**src/rtl/div_hilo_ctrl_pkg.sv**
```systemverilog
// div_hilo_ctrl_pkg: shared word width and FSM state constants for the HI/LO divide controller
package div_hilo_ctrl_pkg;
    localparam int WORD_W = 32;
    typedef logic [1:0] state_t;
    localparam state_t IDLE    = 2'd0;
    localparam state_t SETTLE  = 2'd1;
    localparam state_t CAPTURE = 2'd2;
    function automatic logic is_idle(input state_t s);
        return s == IDLE;
    endfunction
endpackage

```
**src/rtl/div_hilo_ctrl_hilo_reg.sv**
```systemverilog
// hilo_reg: HI/LO register pair with per-half write enables, one shared write word and a divide-result load
module hilo_reg
    import div_hilo_ctrl_pkg::*;
(
    input  logic              clock,
    input  logic              clear_n,
    input  logic              hi_we,
    input  logic              lo_we,
    input  logic [WORD_W-1:0] wr_data,
    input  logic              load,
    input  logic [WORD_W-1:0] load_hi,
    input  logic [WORD_W-1:0] load_lo,
    output logic [WORD_W-1:0] hi,
    output logic [WORD_W-1:0] lo
);
    // divide result load takes priority over direct moves to HI/LO
    always_ff @(posedge clock or negedge clear_n) begin
        if (!clear_n) begin
            hi <= '0;
            lo <= '0;
        end else if (load) begin
            hi <= load_hi;
            lo <= load_lo;
        end else begin
            if (hi_we) hi <= wr_data;
            if (lo_we) lo <= wr_data;
        end
    end
endmodule

```
**src/rtl/div_hilo_ctrl.sv**
```systemverilog
// div_hilo_ctrl: sequences an external combinational signed divider and stores its result in HI/LO
module div_hilo_ctrl
    import div_hilo_ctrl_pkg::*;
#(
    parameter int DIV_CYCLES = 4
) (
    input  logic              clock,
    input  logic              clear_n,
    input  logic              start,
    input  logic [WORD_W-1:0] dividend_in,
    input  logic [WORD_W-1:0] divisor_in,
    output logic [WORD_W-1:0] op_a,
    output logic [WORD_W-1:0] op_b,
    input  logic [WORD_W-1:0] quot_in,
    input  logic [WORD_W-1:0] rem_in,
    input  logic              hi_wr,
    input  logic              lo_wr,
    input  logic [WORD_W-1:0] wr_data,
    output logic [WORD_W-1:0] hi_out,
    output logic [WORD_W-1:0] lo_out,
    output logic              busy,
    output logic              done,
    output logic              div_by_zero
);
    localparam logic [3:0] CNT_INIT = 4'(DIV_CYCLES - 1);

    state_t     state;
    logic [3:0] cnt;
    logic       idle;

    assign idle = is_idle(state);

    // FSM: accept a start in IDLE, count down settle cycles, then capture one cycle later
    always_ff @(posedge clock or negedge clear_n) begin
        if (!clear_n) begin
            state       <= IDLE;
            cnt         <= '0;
            op_a        <= '0;
            op_b        <= '0;
            busy        <= 1'b0;
            done        <= 1'b0;
            div_by_zero <= 1'b0;
        end else begin
            done <= 1'b0;
            if (idle && start) begin
                op_a        <= dividend_in;
                op_b        <= divisor_in;
                cnt         <= CNT_INIT;
                state       <= SETTLE;
                busy        <= 1'b1;
                div_by_zero <= divisor_in == '0;
            end else if (state == SETTLE) begin
                cnt   <= (cnt == 4'd0) ? cnt : cnt - 4'd1;
                state <= (cnt == 4'd0) ? CAPTURE : SETTLE;
            end else if (state == CAPTURE) begin
                done  <= 1'b1;
                busy  <= 1'b0;
                state <= IDLE;
            end else if (!idle) begin
                busy  <= 1'b0;
                state <= IDLE;
            end
        end
    end

    hilo_reg u_hilo (
        .clock   (clock),
        .clear_n (clear_n),
        .hi_we   (hi_wr && idle),
        .lo_we   (lo_wr && idle),
        .wr_data (wr_data),
        .load    (state == CAPTURE),
        .load_hi (rem_in),
        .load_lo (quot_in),
        .hi      (hi_out),
        .lo      (lo_out)
    );
endmodule

```
**config.mk**
```make
export PLATFORM = asap7
export DESIGN_NAME = div_hilo_ctrl
export DESIGN_NICKNAME = d
export VERILOG_FILES = /design/src/rtl/div_hilo_ctrl_pkg.sv /design/src/rtl/div_hilo_ctrl_hilo_reg.sv /design/src/rtl/div_hilo_ctrl.sv
export SDC_FILE = /design/constraint.sdc
export NUM_CORES = 1
export LEC_CHECK = 0
export BUFFER_PORTS_ARGS = -buffer_cell BUFx4_ASAP7_75t_R
export CORE_MARGIN = 2.5
export CORE_UTILIZATION = 46
export CORNER = BC
export DETAILED_ROUTE_END_ITERATION = 7
export GPL_TIMING_DRIVEN = 0
export PLACE_DENSITY_LB_ADDON = 0.2
export SKIP_CTS_REPAIR_TIMING = 1
export SLEW_MARGIN = 20
export SYNTH_ARGS = -nofsm -noshare
export SYNTH_HDL_FRONTEND = slang
export SYNTH_SLANG_ARGS = --single-unit
```
**constraint.sdc**
```tcl
# times in ps, capacitances in fF
create_clock -name clock -period 160 [get_ports clock]
set_input_delay 48 -clock clock [delete_from_list [all_inputs] [get_ports clock]]
set_output_delay 48 -clock clock [all_outputs]
set_load 2 [all_outputs]
```
; Yosys cells after proc, flatten, opt, wreduce, memory -nomap -nowiden
; Index checks and enable logic that the tools add are counted.
[classes]
n_addsub = 1
n_eq_ne = 6
n_reduce_logical = 11
n_mux = 19
[ops]
columns = operator, n
row1 = 2-to-1 mux 32 bit, 4
row2 = logical NOT 32 bit, 1
row3 = 2-to-1 mux 4 bit, 3
row4 = 2-to-1 mux 2 bit, 5
row5 = 2-to-1 mux 1 bit, 7
row6 = nonzero test 2 bit, 3
row7 = logical NOT 4 bit, 1
row8 = inequality test 2 bit (second input constant), 2
row9 = inequality test 4 x 1 -> 1 bit (second input constant), 1
row10 = AND reduction 2 bit, 2
row11 = subtractor 4 x 1 -> 4 bit (second input constant), 1
row12 = logical AND 1 bit, 3
row13 = inequality test 3 x 1 -> 1 bit (second input constant), 1
row14 = == test 2 x 1 -> 1 bit (second input constant), 1
row15 = == test 2 bit (second input constant), 1
row16 = logical NOT 2 bit, 1
[totals]
elab_cells = 46
out_inout_bits = 131
reg_bits = 137
inputBits = 165

; Depth between registers and ports, before layout
; Gate-level depths: netlist of run 1.
[logic_depth]
ltp_word = 5
depth_mapped = 6
mapped_depth_nobuf = 4

; Cells and area by module
; From an unflattened synthesis of run 1, not the netlist that was laid out.
[unflattened]
hier_cells = 734
hier_area_um2 = 102.862
[by_module_without_submodules]
columns = module, instances, area_each_um2, seq_area_each_um2, cells_per_inst
row1 = hilo_reg, 1, 55.754, 24.261, 413
row2 = div_hilo_ctrl, 1, 47.108, 27.673, 321

; Worst setup path before layout of run 1
; OpenSTA, ideal clock, no wires.
[synth_timing]
path_kind = register -> register
start = register state[0]
end = register u_hilo.hi[10]
required_time_ps = 144.8
path_buffers = 2
period_less_slack_ps = 166.9
setup_ps = 15.2
setup_slack_ps = -6.9
stages_incl_launch_ff = 6
arrival_ps = 151.7
path_cell_list = DFFASRHQNx1 AND2x4 BUFx12f BUFx3 OA211x2 AOI21x1
[synth_via]
elab_chain_cells = 3
elab_cells_between_ends = 5
classes_between = eq/ne (1) / mux (1) / reduce/logical (3)
[synth_lines]
columns = item, line_no
row1 = start: declaration, div_hilo_ctrl.sv:27  ; state_t state;
row2 = start signal: assignment, div_hilo_ctrl.sv:54  ; state <= (cnt == 4'd0) ? CAPTURE : SETTLE;
row3 = logical NOT 2 bit, div_hilo_ctrl_pkg.sv:9  ; return s == IDLE;
row4 = logical AND 1 bit, div_hilo_ctrl.sv:69  ; .hi_we (hi_wr && idle),
row5 = nonzero test 2 bit (no line), n/a
row6 = end signal: assignment, div_hilo_ctrl_hilo_reg.sv:22  ; hi <= load_hi;
row7 = end signal: assignment, div_hilo_ctrl_hilo_reg.sv:25  ; if (hi_we) hi <= wr_data;
row8 = end: declaration, div_hilo_ctrl_hilo_reg.sv:13  ; output logic [WORD_W-1:0] hi,
; Several ways; a longest one is shown, not always the timed one.
; A chain may end at the register's enable or synchronous reset.

; Worst setup path in the final report of run 1
[layout_timing]
start = register u_hilo.lo[25]
end = output lo_out[25]
[layout_rtl]
columns = item, line_no
row1 = start: declaration, div_hilo_ctrl_hilo_reg.sv:14  ; output logic [WORD_W-1:0] lo
row2 = start signal: assignment, div_hilo_ctrl_hilo_reg.sv:23  ; lo <= load_lo;
row3 = start signal: assignment, div_hilo_ctrl_hilo_reg.sv:26  ; if (lo_we) lo <= wr_data;
row4 = end: declaration, div_hilo_ctrl.sv:20  ; output logic [WORD_W-1:0] lo_out,
; No word-level cell between the ends.

==> results of run 1 <==
[power breakdown]
group / internal [W] / leakage (nW) / switching (W) / total (W)
combinational: 0.00283 / 71.8 / 0.00218 / 0.00500
sequential: 0.00221 / 15.8 / 0.000286 / 0.00250
clock: 0.000763 / 4.68 / 0.000577 / 0.00134
[sequential cells by signal, indices dropped and copies added, names as in the netlist]
signal,count
cnt,4
state,2
div_by_zero,1
busy,1
done,1
u_hilo.lo,32
op_a,32
op_b,32
u_hilo.hi,32
[through the flow]
| stage | worst slack [ps] | std cells | setup TNS [ps] |
|---|---|---|---|
| final | -20.2 | 1410 | -2922 |
| after global routing | -26.9 | 1410 | -4093 |
| after detailed placement | -22.5 | 1274 | -1679 |
| after floorplan | -6.91 | 871 | -422 |
| after CTS | -25.3 | 1305 | -4814 |
| after global placement | -20.5 | 1274 | -1560 |
[worst register-to-register path: stages (launching register included)]
cell	delay, ps
DFFASRHQNx1	49
INVx2	15
NAND2x2	10
BUFx6f	17
BUFx6f	16
BUFx12f	13
OA211x2	28
AOI21x1	10
[how the worst max path moves through the flow]
stage	cells past startpoint	end	slack (ps)
floorplan	5	u_hilo.hi[10]	-7
CTS	6	u_hilo.lo[13]	-25
detailed placement	6	u_hilo.hi[19]	-22
global route	2	op_a[23]	-27
global placement	6	u_hilo.hi[14]	-20
finish	2	lo_out[25]	-20
[area by class of cell]
type                       instances  share of cell area (%)
multi-input combinational        355                    22.7
inverter                         202                    5.49
tie                              137                    3.69
timing repair buffer             400                    26.6
clock buffer                      20                    2.50
buffer                            40                    4.25
tap                              108                    1.94
clock inverter                    11                   0.888
sequential                       137                    32.0
[cell usage after synthesis]
master | count | area share [%]
OA211x2 | 65 | 7.5
AOI21x1 | 66 | 7.6
BUFx3 | 11 | 0.95
BUFx6f | 6 | 0.86
BUFx2 | 17 | 1.2
AO21x1 | 65 | 5.6
AND2x2 | 65 | 5.6
OR3x1 | 3 | 0.26
AND3x4 | 1 | 0.20
OR4x1 | 5 | 0.50
AND2x4 | 2 | 0.29
AND3x1 | 4 | 0.35
NOR2x1 | 2 | 0.17
OAI21x1 | 1 | 0.12
OR5x1 | 4 | 0.46
OR2x2 | 1 | 0.086
INVx1 | 200 | 8.6
AOI211x1 | 1 | 0.17
NAND2x1 | 65 | 5.6
DFFASRHQNx1 | 137 | 51
OA21x2 | 2 | 0.20
NAND2x2 | 1 | 0.14
TIEHIx1 | 1 | 0.043
BUFx12f | 8 | 2.1
INVx2 | 2 | 0.12
[cell families (layout without fill, tap and decap cells)]
kind of cell           count (synthesis)  after routing  share of synthesized area [%]
other                                  1            137                         0.0432
buffers and inverters                244            673                           13.9
flip-flops                           137            137                           51.2
AND/OR/NAND/NOR                      153            155                           13.7
AO/OA/AOI/OAI                        200            200                           21.2
[routing by layer]
metal / global-route usage (%) / share of wire [%] / vias to the layer above
M7: 0 / 0 / -
M4: 6.79 / 16 / 191
M3: 15.3 / 44 / 696
M1: - / - / 3241
M2: 16.0 / 30 / 4476
M6: 0 / 0 / 0
M5: 5.88 / 10 / 0
==> metrics.md, run 1 <==
| Metric | Value |
|---|---|
| Status | `finished, violations left` |
| Failing checks | `setup timing` |
| Area of the multi-input gates | `36.9 um2` |
| Diode count | `0` |
| Slew HR | `between 60 and 70%` |
| Total global-route track usage | `under 10%` |
| Final min period | `180 ps` |
| Reg2reg end | `u_hilo.lo[11]` |
| Commonest non-fill, non-tap cells in the layout | `INVx1 (198), BUFx4 (165), DFFASRHQNx1 (137), TIEHIx1 (137), BUFx4f (136)` |
| Syn Area/Cell | `~0.14 um2` |
| Synth warnings | `1` |
| M4 wire length | `around 520 um` |
| Worst hold path stage count | `3` |
| Min setup slack post-route | `-20.2 ps` |
| Final WL | `about 3200 um` |
| Post-DP HPWL | `around 2400 um` |
| Core area | `about 220 um2` |
| TritonCTS clock tree | `done` |
| Maximum clock rate | `approximately 5500 MHz` |
| Dominant delay contributor by cell family on the critical path | `flip-flops` |
| Cell count of the worst reg-to-reg path | `7` |
| First-pass GRT wire length | `between 4000 and 5000 um` |
| Layout Utilization | `about 75%` |
| Buffers and inverters on the worst path | `2` |
| R2R setup slack | `-16 ps` |
| Vias in the first global route | `roughly 7,600` |
| Commonest non-fill, non-tap cell in the layout | `INVx1` |
| R2R Path Start | `state[1]` |
| Setup crit end kind | `output pin` |
| # H-tree levels | `4` |
| Total Nets Final | `1,455` |
| Setup crit start kind | `flop` |
| Die area | `between 300 and 400 um2` |
| Synth cell types | `25` |
| PortBufs | `approximately 300` |
| Clock transition at path regs | `around 12 ps` |
| M2 Routed Length | `between 900 and 1000 um` |
| Pwr Density | `roughly 54,000 nW/um2` |
| # IOs | `296` |
| DRC | `0` |
| Synthesized area | `~100 um2` |
| Max Cap Violations | `0` |
| Worst-skew pair later-pin latency | `approximately 63 ps` |
| Clk_skew | `roughly 4.4 ps` |
| Area Overhead vs Synth | `60.4%` |
| Crit share post-route | `113%` |
| M3 WL | `between 1000 and 1500 um` |
| Hold slack | `between 1.5 and 2 ps` |
| Max VDD drop | `roughly 15,000 uV` |
| Std cell rows | `54` |
| Crit path kind | `flop to output pin` |
| Die W | `between 15 and 20 um` |
| Root buf cell | `BUFx4` |
| Mapped Cells | `about 740` |
| Fillcell total | `around 1,100` |
| FF+latch area | `51.9 um2` |
| Final Cell Area | `around 160 um2` |
| CTS Buf Count | `17` |
| Initial core utilization | `47.0%` |
| Sequential area share after synthesis | `51.2%` |
| Hold EP | `u_hilo.lo[20]` |
| First-pass iteration count of the detailed router | `4` |
| Static Leak | `92.2 nW` |
| # clock sinks | `between 100 and 150` |
| Die Height | `~20 um` |
| Post-route ant nets | `0` |
| Share of layout cells above drive strength 1 | `a little under half` |
| Critical Path RT | `about 110 ps` |
| GRT overflow | `0` |
| Crit path arrival time | `132 ps` |
| GPL Wtd Cong | `0.549` |
| Tot Pwr | `just under 0.009 W` |
| Largest net degree at the start of global routing | `approximately 140` |
| Setup crit start | `u_hilo.lo[25]` |
| HP Class | `primary input to flop` |
| Dpl cell area | `between 100 and 150 um2` |
| Slowest stage delay, CP | `45 ps` |
| Vias | `8,604` |
| Seq cells post-synth | `137` |
| Vias per inst | `~6` |
| CP max-delay cell | `DFFASRHQNx1` |
| Final setup violation count | `roughly 210` |
| Initial DRC count | `approximately 210` |
| Hold_sp | `quot_in[20]` |
| Final hold vios | `0` |
| Wire length per cell | `around 2.3 um` |
| CP max FO | `2` |
| Max clock buf depth | `2` |
| Slew Viols, Final | `0` |
| RSZ-0062 raised after global routing | `true` |
| Measured slew at the worst slew-check pin | `approximately 120 ps` |
| CP Cell Sequence | `INVx1 > BUFx4f` |
Power figures use the tool's default switching activity.
==> run 2, diff against run 1 <==
CELL_PAD_IN_SITES_DETAIL_PLACEMENT = 1   (was default)
CELL_PAD_IN_SITES_GLOBAL_PLACEMENT = 2   (was default)
CORE_UTILIZATION = 29   (was 46)
MAX_ROUTING_LAYER = M5   (was default)
==> run 2 against run 1 <==
Effect of this change: the flow still finishes with violations (setup timing); total power rose by 0.26%; first-iteration DRC count fell by 52%; via count rose by 1.4%; clock power barely moved; final area rose by 1.4%; sequential cell count did not move; global-route usage rose by 0.62 points; non-clock buffer count rose by 29; maximum frequency fell by 0.54%; register-to-register slack got worse by 3 ps.
==> metrics.md, run 2 (same netlist as run 1, synthesis figures left out) <==
| Metric | Value |
|---|---|
| CP max FO | `2 (unchanged)` |
| Measured slew at the worst slew-check pin | `128 ps (was 123 ps)` |
| Max clock buf depth | `2 (unchanged)` |
| Root buf cell | `BUFx4 (unchanged)` |
| Static Leak | `95.2 nW (was 92.2 nW)` |
| R2R Path Start | `state[1] (unchanged)` |
| Commonest non-fill, non-tap cell in the layout | `INVx1 (unchanged)` |
| Post-Layout Cell Count | `1,468 (was 1,410)` |
| Failing checks | `setup timing (unchanged)` |
| Status | `finished, violations left (unchanged)` |
| R2R setup slack | `-19 ps (was -16 ps)` |
| Worst-skew pair later-pin latency | `64 ps (was 63 ps)` |
| Post-DP HPWL | `2760 um (was 2360 um)` |
| Die area | `561 um2 (was 394 um2)` |
| GRT overflow | `0 (unchanged)` |
| Core area | `342 um2 (was 216 um2)` |
| TritonCTS clock tree | `done (unchanged)` |
| RSZ-0062 raised after global routing | `true (unchanged)` |
| HP Class | `primary input to async pin (was primary input to flop)` |
| First-pass iteration count of the detailed router | `4 (unchanged)` |
| Total Nets Final | `1,484 (was 1,455)` |
| Final WL | `3650 um (was 3200 um)` |
| Critical Path RT | `112 ps (about the same)` |
| Final hold vios | `0 (unchanged)` |
| Post-route ant nets | `0 (unchanged)` |
| CP endpoint | `lo_out[28] (was lo_out[25])` |
| Vias per inst | `5.94 (was 6.10)` |
| Slew Viols, Final | `0 (unchanged)` |
| Die Height | `23.7 um (was 19.8 um)` |
| Setup crit end kind | `output pin (unchanged)` |
| Placed Cells | `1,304 (was 1,274)` |
| Final min period | `181 ps (was 180 ps)` |
| Initial DRC count | `102 (was 211)` |
| Fin Setup TNS | `-3847 ps (was -2922 ps)` |
| Wire length per cell | `2.49 um (was 2.27 um)` |
| Dpl cell area | `142 um2 (was 141 um2)` |
| Maximum clock rate | `5520 MHz (was 5550 MHz)` |
| CTS Buf Count | `17 (unchanged)` |
| Reg2reg end | `u_hilo.lo[7] (was u_hilo.lo[11])` |
| Vias in the first global route | `7,863 (was 7,550)` |
| Crit path kind | `flop to output pin (unchanged)` |
| Min setup slack post-route | `-21.2 ps (was -20.2 ps)` |
| Pwr Density | `53,800 nW/um2 (was 54,400 nW/um2)` |
| Largest net degree at the start of global routing | `50 (was 138)` |
| Vias | `8,724 (was 8,604)` |
| # clock sinks | `137 (unchanged)` |
| Crit path arrival time | `133 ps (was 132 ps)` |
| Diode count | `0 (unchanged)` |
| PortBufs | `295 (unchanged)` |
| Commonest non-fill, non-tap cells in the layout | `INVx1 (200), BUFx4 (165), DFFASRHQNx1 (137), TIEHIx1 (137), BUFx4f (136) (was INVx1 (198), BUFx4 (165), DFFASRHQNx1 (137), TIEHIx1 (137), BUFx4f (136))` |
| # H-tree levels | `4 (unchanged)` |
| Clk_skew | `4.05 ps (was 4.40 ps)` |
| Tot Pwr | `0.00886 W (was 0.00884 W)` |
| Max VDD drop | `11,500 uV (was 14,900 uV)` |
| Std cell rows | `68 (was 54)` |
| Total global-route track usage | `9.39% (was 8.77%)` |
| Final Cell Area | `165 um2 (was 163 um2)` |
| Cell count of the worst reg-to-reg path | `7 (unchanged)` |
| Area Overhead vs Synth | `62.7% (was 60.4%)` |
| Clock transition at path regs | `12 ps (about the same)` |
| Final setup violation count | `246 (was 211)` |
| Setup crit start kind | `flop (unchanged)` |
| DRC | `0 (unchanged)` |
| Fillcell total | `2,308 (was 1,076)` |
| Initial core utilization | `29.6% (was 47.0%)` |
| Crit share post-route | `113% (about the same)` |
| Die W | `23.7 um (was 19.8 um)` |
| First-pass GRT wire length | `4900 um (was 4250 um)` |
| # IOs | `296 (unchanged)` |
| Setup crit start | `u_hilo.lo[28] (was u_hilo.lo[25])` |
| Slew HR | `59.9% (was 61.4%)` |
| Max Cap Violations | `0 (unchanged)` |
| Share of layout cells above drive strength 1 | `48.6% (was 47.5%)` |
| GPL Wtd Cong | `0.614 (was 0.549)` |
[run 2: cell types whose count changed in the layout (fill, tap and decap cells not counted), sizes merged]
cell,delta
BUF,+32
CKINVDC,-2
[run 2: per-layer routing]
| layer | share of wire, % | global-route usage, % | routed length (um) | up-vias |
|---|---|---|---|---|
| M3 | 43 | 12.2 | 1560 | 489 |
| M7 | 0 | - | 0 | - |
| M6 | 0 | - | 0 | 0 |
| M4 | 14 | 5.55 | 495 | 170 |
| M1 | - | - | - | 3300 |
| M5 | 7.4 | 4.03 | 269 | 0 |
| M2 | 36 | 14.3 | 1330 | 4765 |
[run 2: worst min path at each step]
stage	from	endpoint	slack [ps]	cells past startpoint
3_5_place_dp	cnt[3]	cnt[3]	43	1
4_1_cts	rem_in[30]	u_hilo.hi[30]	-4	3
2_1_floorplan	clear_n	busy	31	0
5_1_grt	clear_n	done	1	2
6_report	clear_n	done	4	2
3_3_place_gp	cnt[3]	cnt[3]	43	1
[run 2: power breakdown]
group	switching (W)	leakage [nW]	internal, W
Combinational	0.00219	74.7	0.00282
Sequential	0.000279	15.8	0.00221
Clock	0.000558	4.70	0.000797
Total	0.00303	95.2	0.00583
[run 2: area by class of cell]
cell class	count	area (um2)	share of cell area, %
flip-flops and latches	137	51.9	31.5
repair buffers	430	45.7	27.7
multi-input cells	355	36.3	22.0
inverters	202	8.86	5.38
plain buffers	39	6.95	4.22
tie cells	137	5.99	3.64
clock buffers	23	4.43	2.69
well taps	136	3.97	2.41
clock inverters	9	0.744	0.451
[run 2: critical path: stages, from the launching register on]
cell	delay (ps)
DFFASRHQNx1	44
INVx1	11
BUFx4f	14
[run 2: per-stage QoR]
step                      utilization (%)  hold slack (ps)  setup slack, ps
after detailed placement             41.5             42.8            -25.7
final                                48.2             4.39            -21.2
after global placement               41.3             42.7            -24.0
after global routing                 48.2             1.30            -29.7
after CTS                            43.0            -3.84            -29.7
after floorplan                         -             31.1            -6.91
==> run 3, diff against run 2 <==
ABC_AREA = 1   (was default)
CORE_MARGIN = 1.5   (was 2.5)
CORE_UTILIZATION = 28   (was 29)
==> run 3 against run 2 <==
Effect of this change: the run still ends with setup timing unresolved; via count up 0.75%; non-clock buffer count up 62; core utilization up 1.3 points; clock power about the same; clock skew down 0.85 ps; area after synthesis down 1.9%; sequential share of layout area down 1.6 points; synthesized cell count down 1.9%; sequential cell count unchanged; first-iteration DRC count down 14%; global-route usage up 0.96 points; critical path type unchanged; critical endpoint is now op_a[2]; largest cell class unchanged; largest power group unchanged.
==> metrics.md, run 3 <==
| Metric | Value |
|---|---|
| Status | `finished, violations left (unchanged)` |
| Failing checks | `setup timing (unchanged)` |
| Fillcell total | `2,401 (was 2,308)` |
| DRC | `0 (unchanged)` |
| Syn Area/Cell | `0.138 um2 (about the same)` |
| Final setup violation count | `265 (was 246)` |
| Max Cap Violations | `0 (unchanged)` |
| Crit share post-route | `117% (was 113%)` |
| Slew HR | `69.6% (was 59.9%)` |
| Setup crit start kind | `flop (unchanged)` |
| Slowest stage delay, CP | `49 ps (was 44 ps)` |
| Largest family of logic cells by synthesized area | `compound AO/OA/AOI/OAI gates (unchanged)` |
| XOR/XNOR Fraction of Synth Area | `0.323% (was 0%)` |
| Area share of fa/ha/maj cells after synthesis | `0% (unchanged)` |
| Mapped Cells | `721 (was 735)` |
| Dominant delay contributor by cell family on the critical path | `flip-flops (unchanged)` |
| TritonCTS clock tree | `done (unchanged)` |
| Vias | `8,789 (was 8,724)` |
| Setup crit end kind | `output pin (unchanged)` |
| Std cell rows | `69 (was 68)` |
| Dominant cell type by area after synthesis | `DFFASRHQNx1 (unchanged)` |
| Static Leak | `96.1 nW (was 95.2 nW)` |
| Share of layout cells above drive strength 1 | `52.8% (was 48.6%)` |
| Commonest non-fill, non-tap cells in the layout | `BUFx4 (165), BUFx4f (139), DFFASRHQNx1 (137), TIEHIx1 (137) (was INVx1 (200), BUFx4 (165), DFFASRHQNx1 (137), TIEHIx1 (137), BUFx4f (136))` |
| Synth area leaders | `DFFASRHQNx1 (52%), NOR2x1 (13%), AO21x1 (12%), INVx1 (6.0%), AO21x2 (5.8%) (was DFFASRHQNx1 (51%), INVx1 (8.6%), AOI21x1 (7.6%), OA211x2 (7.5%), AND2x2 (5.6%))` |
| Synthesized area | `99.4 um2 (was 101 um2)` |
| RSZ-0062 raised after global routing | `true (unchanged)` |
| Area of the multi-input gates | `41.1 um2 (was 36.3 um2)` |
| Max VDD drop | `13,000 uV (was 11,500 uV)` |
| Vias per inst | `5.81 (was 5.94)` |
| M4 wire length | `301 um (was 495 um)` |
| Final hold vios | `0 (unchanged)` |
| First-pass iteration count of the detailed router | `4 (unchanged)` |
| Post-route ant nets | `0 (unchanged)` |
| Measured slew at the worst slew-check pin | `97.4 ps (was 128 ps)` |
| Synth warnings | `1 (unchanged)` |
| Top cell type's share of synthesized area | `52.3% (was 51.2%)` |
| Sequential area share after synthesis | `52.3% (was 51.2%)` |
| Area Overhead vs Synth | `74.4% (was 62.7%)` |
| Post-DP HPWL | `2450 um (was 2760 um)` |
| Simple-gate share of the synthesized area | `15.1% (was 13.7%)` |
| Largest net degree at the start of global routing | `54 (was 50)` |
| Max clock buf depth | `2 (unchanged)` |
| Final min period | `187 ps (was 181 ps)` |
| PortBufs | `295 (unchanged)` |
| Maximum clock rate | `5350 MHz (was 5520 MHz)` |
| Seq cells post-synth | `137 (unchanged)` |
| Total Nets Final | `1,530 (was 1,484)` |
| Clock transition at path regs | `14 ps (was 12 ps)` |
| Die W | `21.8 um (was 23.7 um)` |
| Core area | `350 um2 (was 342 um2)` |
| Min setup slack post-route | `-27.0 ps (was -21.2 ps)` |
| Hold slack | `1.32 ps (was 4.39 ps)` |
| Root buf cell | `BUFx4 (unchanged)` |
| Synth cell types | `25 (unchanged)` |
| Die Height | `21.8 um (was 23.7 um)` |
| CP max-delay cell | `DFFASRHQNx1 (unchanged)` |
| Crit path arrival time | `139 ps (was 133 ps)` |
| Critical Path RT | `112 ps (about the same)` |
| GPL Wtd Cong | `0.594 (was 0.614)` |
| Initial DRC count | `88 (was 102)` |
| # IOs | `296 (unchanged)` |
| GRT overflow | `0 (unchanged)` |
| Buffers and inverters on the worst path | `2 (unchanged)` |
| Final WL | `3420 um (was 3650 um)` |
| M2 Routed Length | `1260 um (was 1330 um)` |
| Pwr Density | `58,900 nW/um2 (was 53,800 nW/um2)` |
| Wire length per cell | `2.26 um (was 2.49 um)` |
| Worst-skew pair later-pin latency | `62 ps (was 64 ps)` |
| Slew Viols, Final | `0 (unchanged)` |
| # clock sinks | `137 (unchanged)` |
| Setup WS pre-CTS | `-32.4 ps (was -25.7 ps)` |
| Crit path kind | `flop to output pin (unchanged)` |
| Total global-route track usage | `10.4% (was 9.39%)` |
| Die area | `477 um2 (was 561 um2)` |
| Top post-synthesis cells by count | `NOR2x1 (147), AO21x1 (138), DFFASRHQNx1 (137), INVx1 (136), AO21x2 (56) (was INVx1 (200), DFFASRHQNx1 (137), AOI21x1 (66))` |
| HP Class | `primary input to async pin (unchanged)` |
| M3 WL | `1600 um (was 1560 um)` |
| Commonest non-fill, non-tap cell in the layout | `BUFx4 (was INVx1)` |
| Vias in the first global route | `7,980 (was 7,863)` |
| Compound-gate portion of the synthesized area | `22.1% (was 21.2%)` |
| CP max FO | `2 (unchanged)` |
| # H-tree levels | `4 (unchanged)` |
| Diode count | `0 (unchanged)` |
| FF+latch area | `51.9 um2 (unchanged)` |
| FFs w/ async S/R, synth | `100% (unchanged)` |
| Initial core utilization | `28.4% (was 29.6%)` |
| Count leader, synth | `NOR2x1 (was INVx1)` |
| First-pass GRT wire length | `4650 um (was 4900 um)` |
| CP Cell Sequence | `INVx1 > BUFx4f (unchanged)` |
| Clk_skew | `3.19 ps (was 4.05 ps)` |
| CTS Buf Count | `17 (unchanged)` |
| Dominant synthesized flop cell | `DFFASRHQNx1 (unchanged)` |
run 3: cell count changes after synthesis, moves of 4 or more:
cell | before | now
OR4x1 | 5 | 1
INVx1 | 200 | 136
BUFx3 | 11 | 15
OA21x2 | 2 | 34
AO21x1 | 65 | 138
BUFx12f | 8 | 0
AOI21x1 | 66 | 1
OR5x1 | 4 | 0
AND2x2 | 65 | 0
NAND2x1 | 65 | 11
AO21x2 | 0 | 56
NOR2x1 | 2 | 147
OA211x2 | 65 | 0
run 3: power by group:
| part | switching (W) | internal [W] | total [W] |
|---|---|---|---|
| Combinational | 0.00259 | 0.00365 | 0.00624 |
| Sequential | 0.000423 | 0.00218 | 0.00260 |
| Clock | 0.000560 | 0.000802 | 0.00136 |
| Total | 0.00357 | 0.00663 | 0.0102 |
run 3: path summary, 6_finish.rpt:
path                                       from            end  slack (ps)  depth (start not counted)
worst max-delay path                    op_a[2]        op_a[2]         -27                          2
worst min-delay path                    clear_n   u_hilo.hi[5]           1                          2
worst max register to register         state[0]  u_hilo.hi[23]         -25                          8
worst min register to register           cnt[2]         cnt[2]          41                          1
max in group asynchronous               clear_n  u_hilo.hi[26]          69                          3
min in group clock              dividend_in[12]       op_a[12]           4                          2
run 3: per-layer routing:
metal,global-route usage (%),share of wire [%]
M7,-,0
M6,-,0
M5,4.52,7.6
M4,3.76,8.8
M3,14.6,47
M2,16.6,37
run 3: cell families after synthesis:
logic type / count (synthesis)
compound gates: 234
flops: 137
buf+inv: 180
other cells: 1
xor+xnor: 2
simple gates: 167
run 3: through the flow:
stage / utilization (%) / power [W] / setup TNS, ps / instance area (um2) / std cells
final: 49.5 / 0.0102 / -4722 / 173 / 1514
after CTS: 42.6 / 0.00866 / -7028 / 149 / 1322
after global placement: 41.0 / 0.00726 / -2792 / 143 / 1290
after global routing: 49.5 / 0.0106 / -6327 / 173 / 1514
after detailed placement: 41.1 / 0.00728 / -2971 / 144 / 1292
after floorplan: - / 0.00563 / -1211 / 109 / 857
run 3: area by class of cell:
class / instances / area share [%]
Timing Repair Buffer: 490 / 30.1
Sequential cell: 137 / 30.0
Multi-Input combinational cell: 403 / 23.7
Buffer: 41 / 3.96
Inverter: 138 / 3.54
Tie cell: 137 / 3.46
Clock buffer: 22 / 2.55
Tap cell: 138 / 2.32
Clock inverter: 8 / 0.412
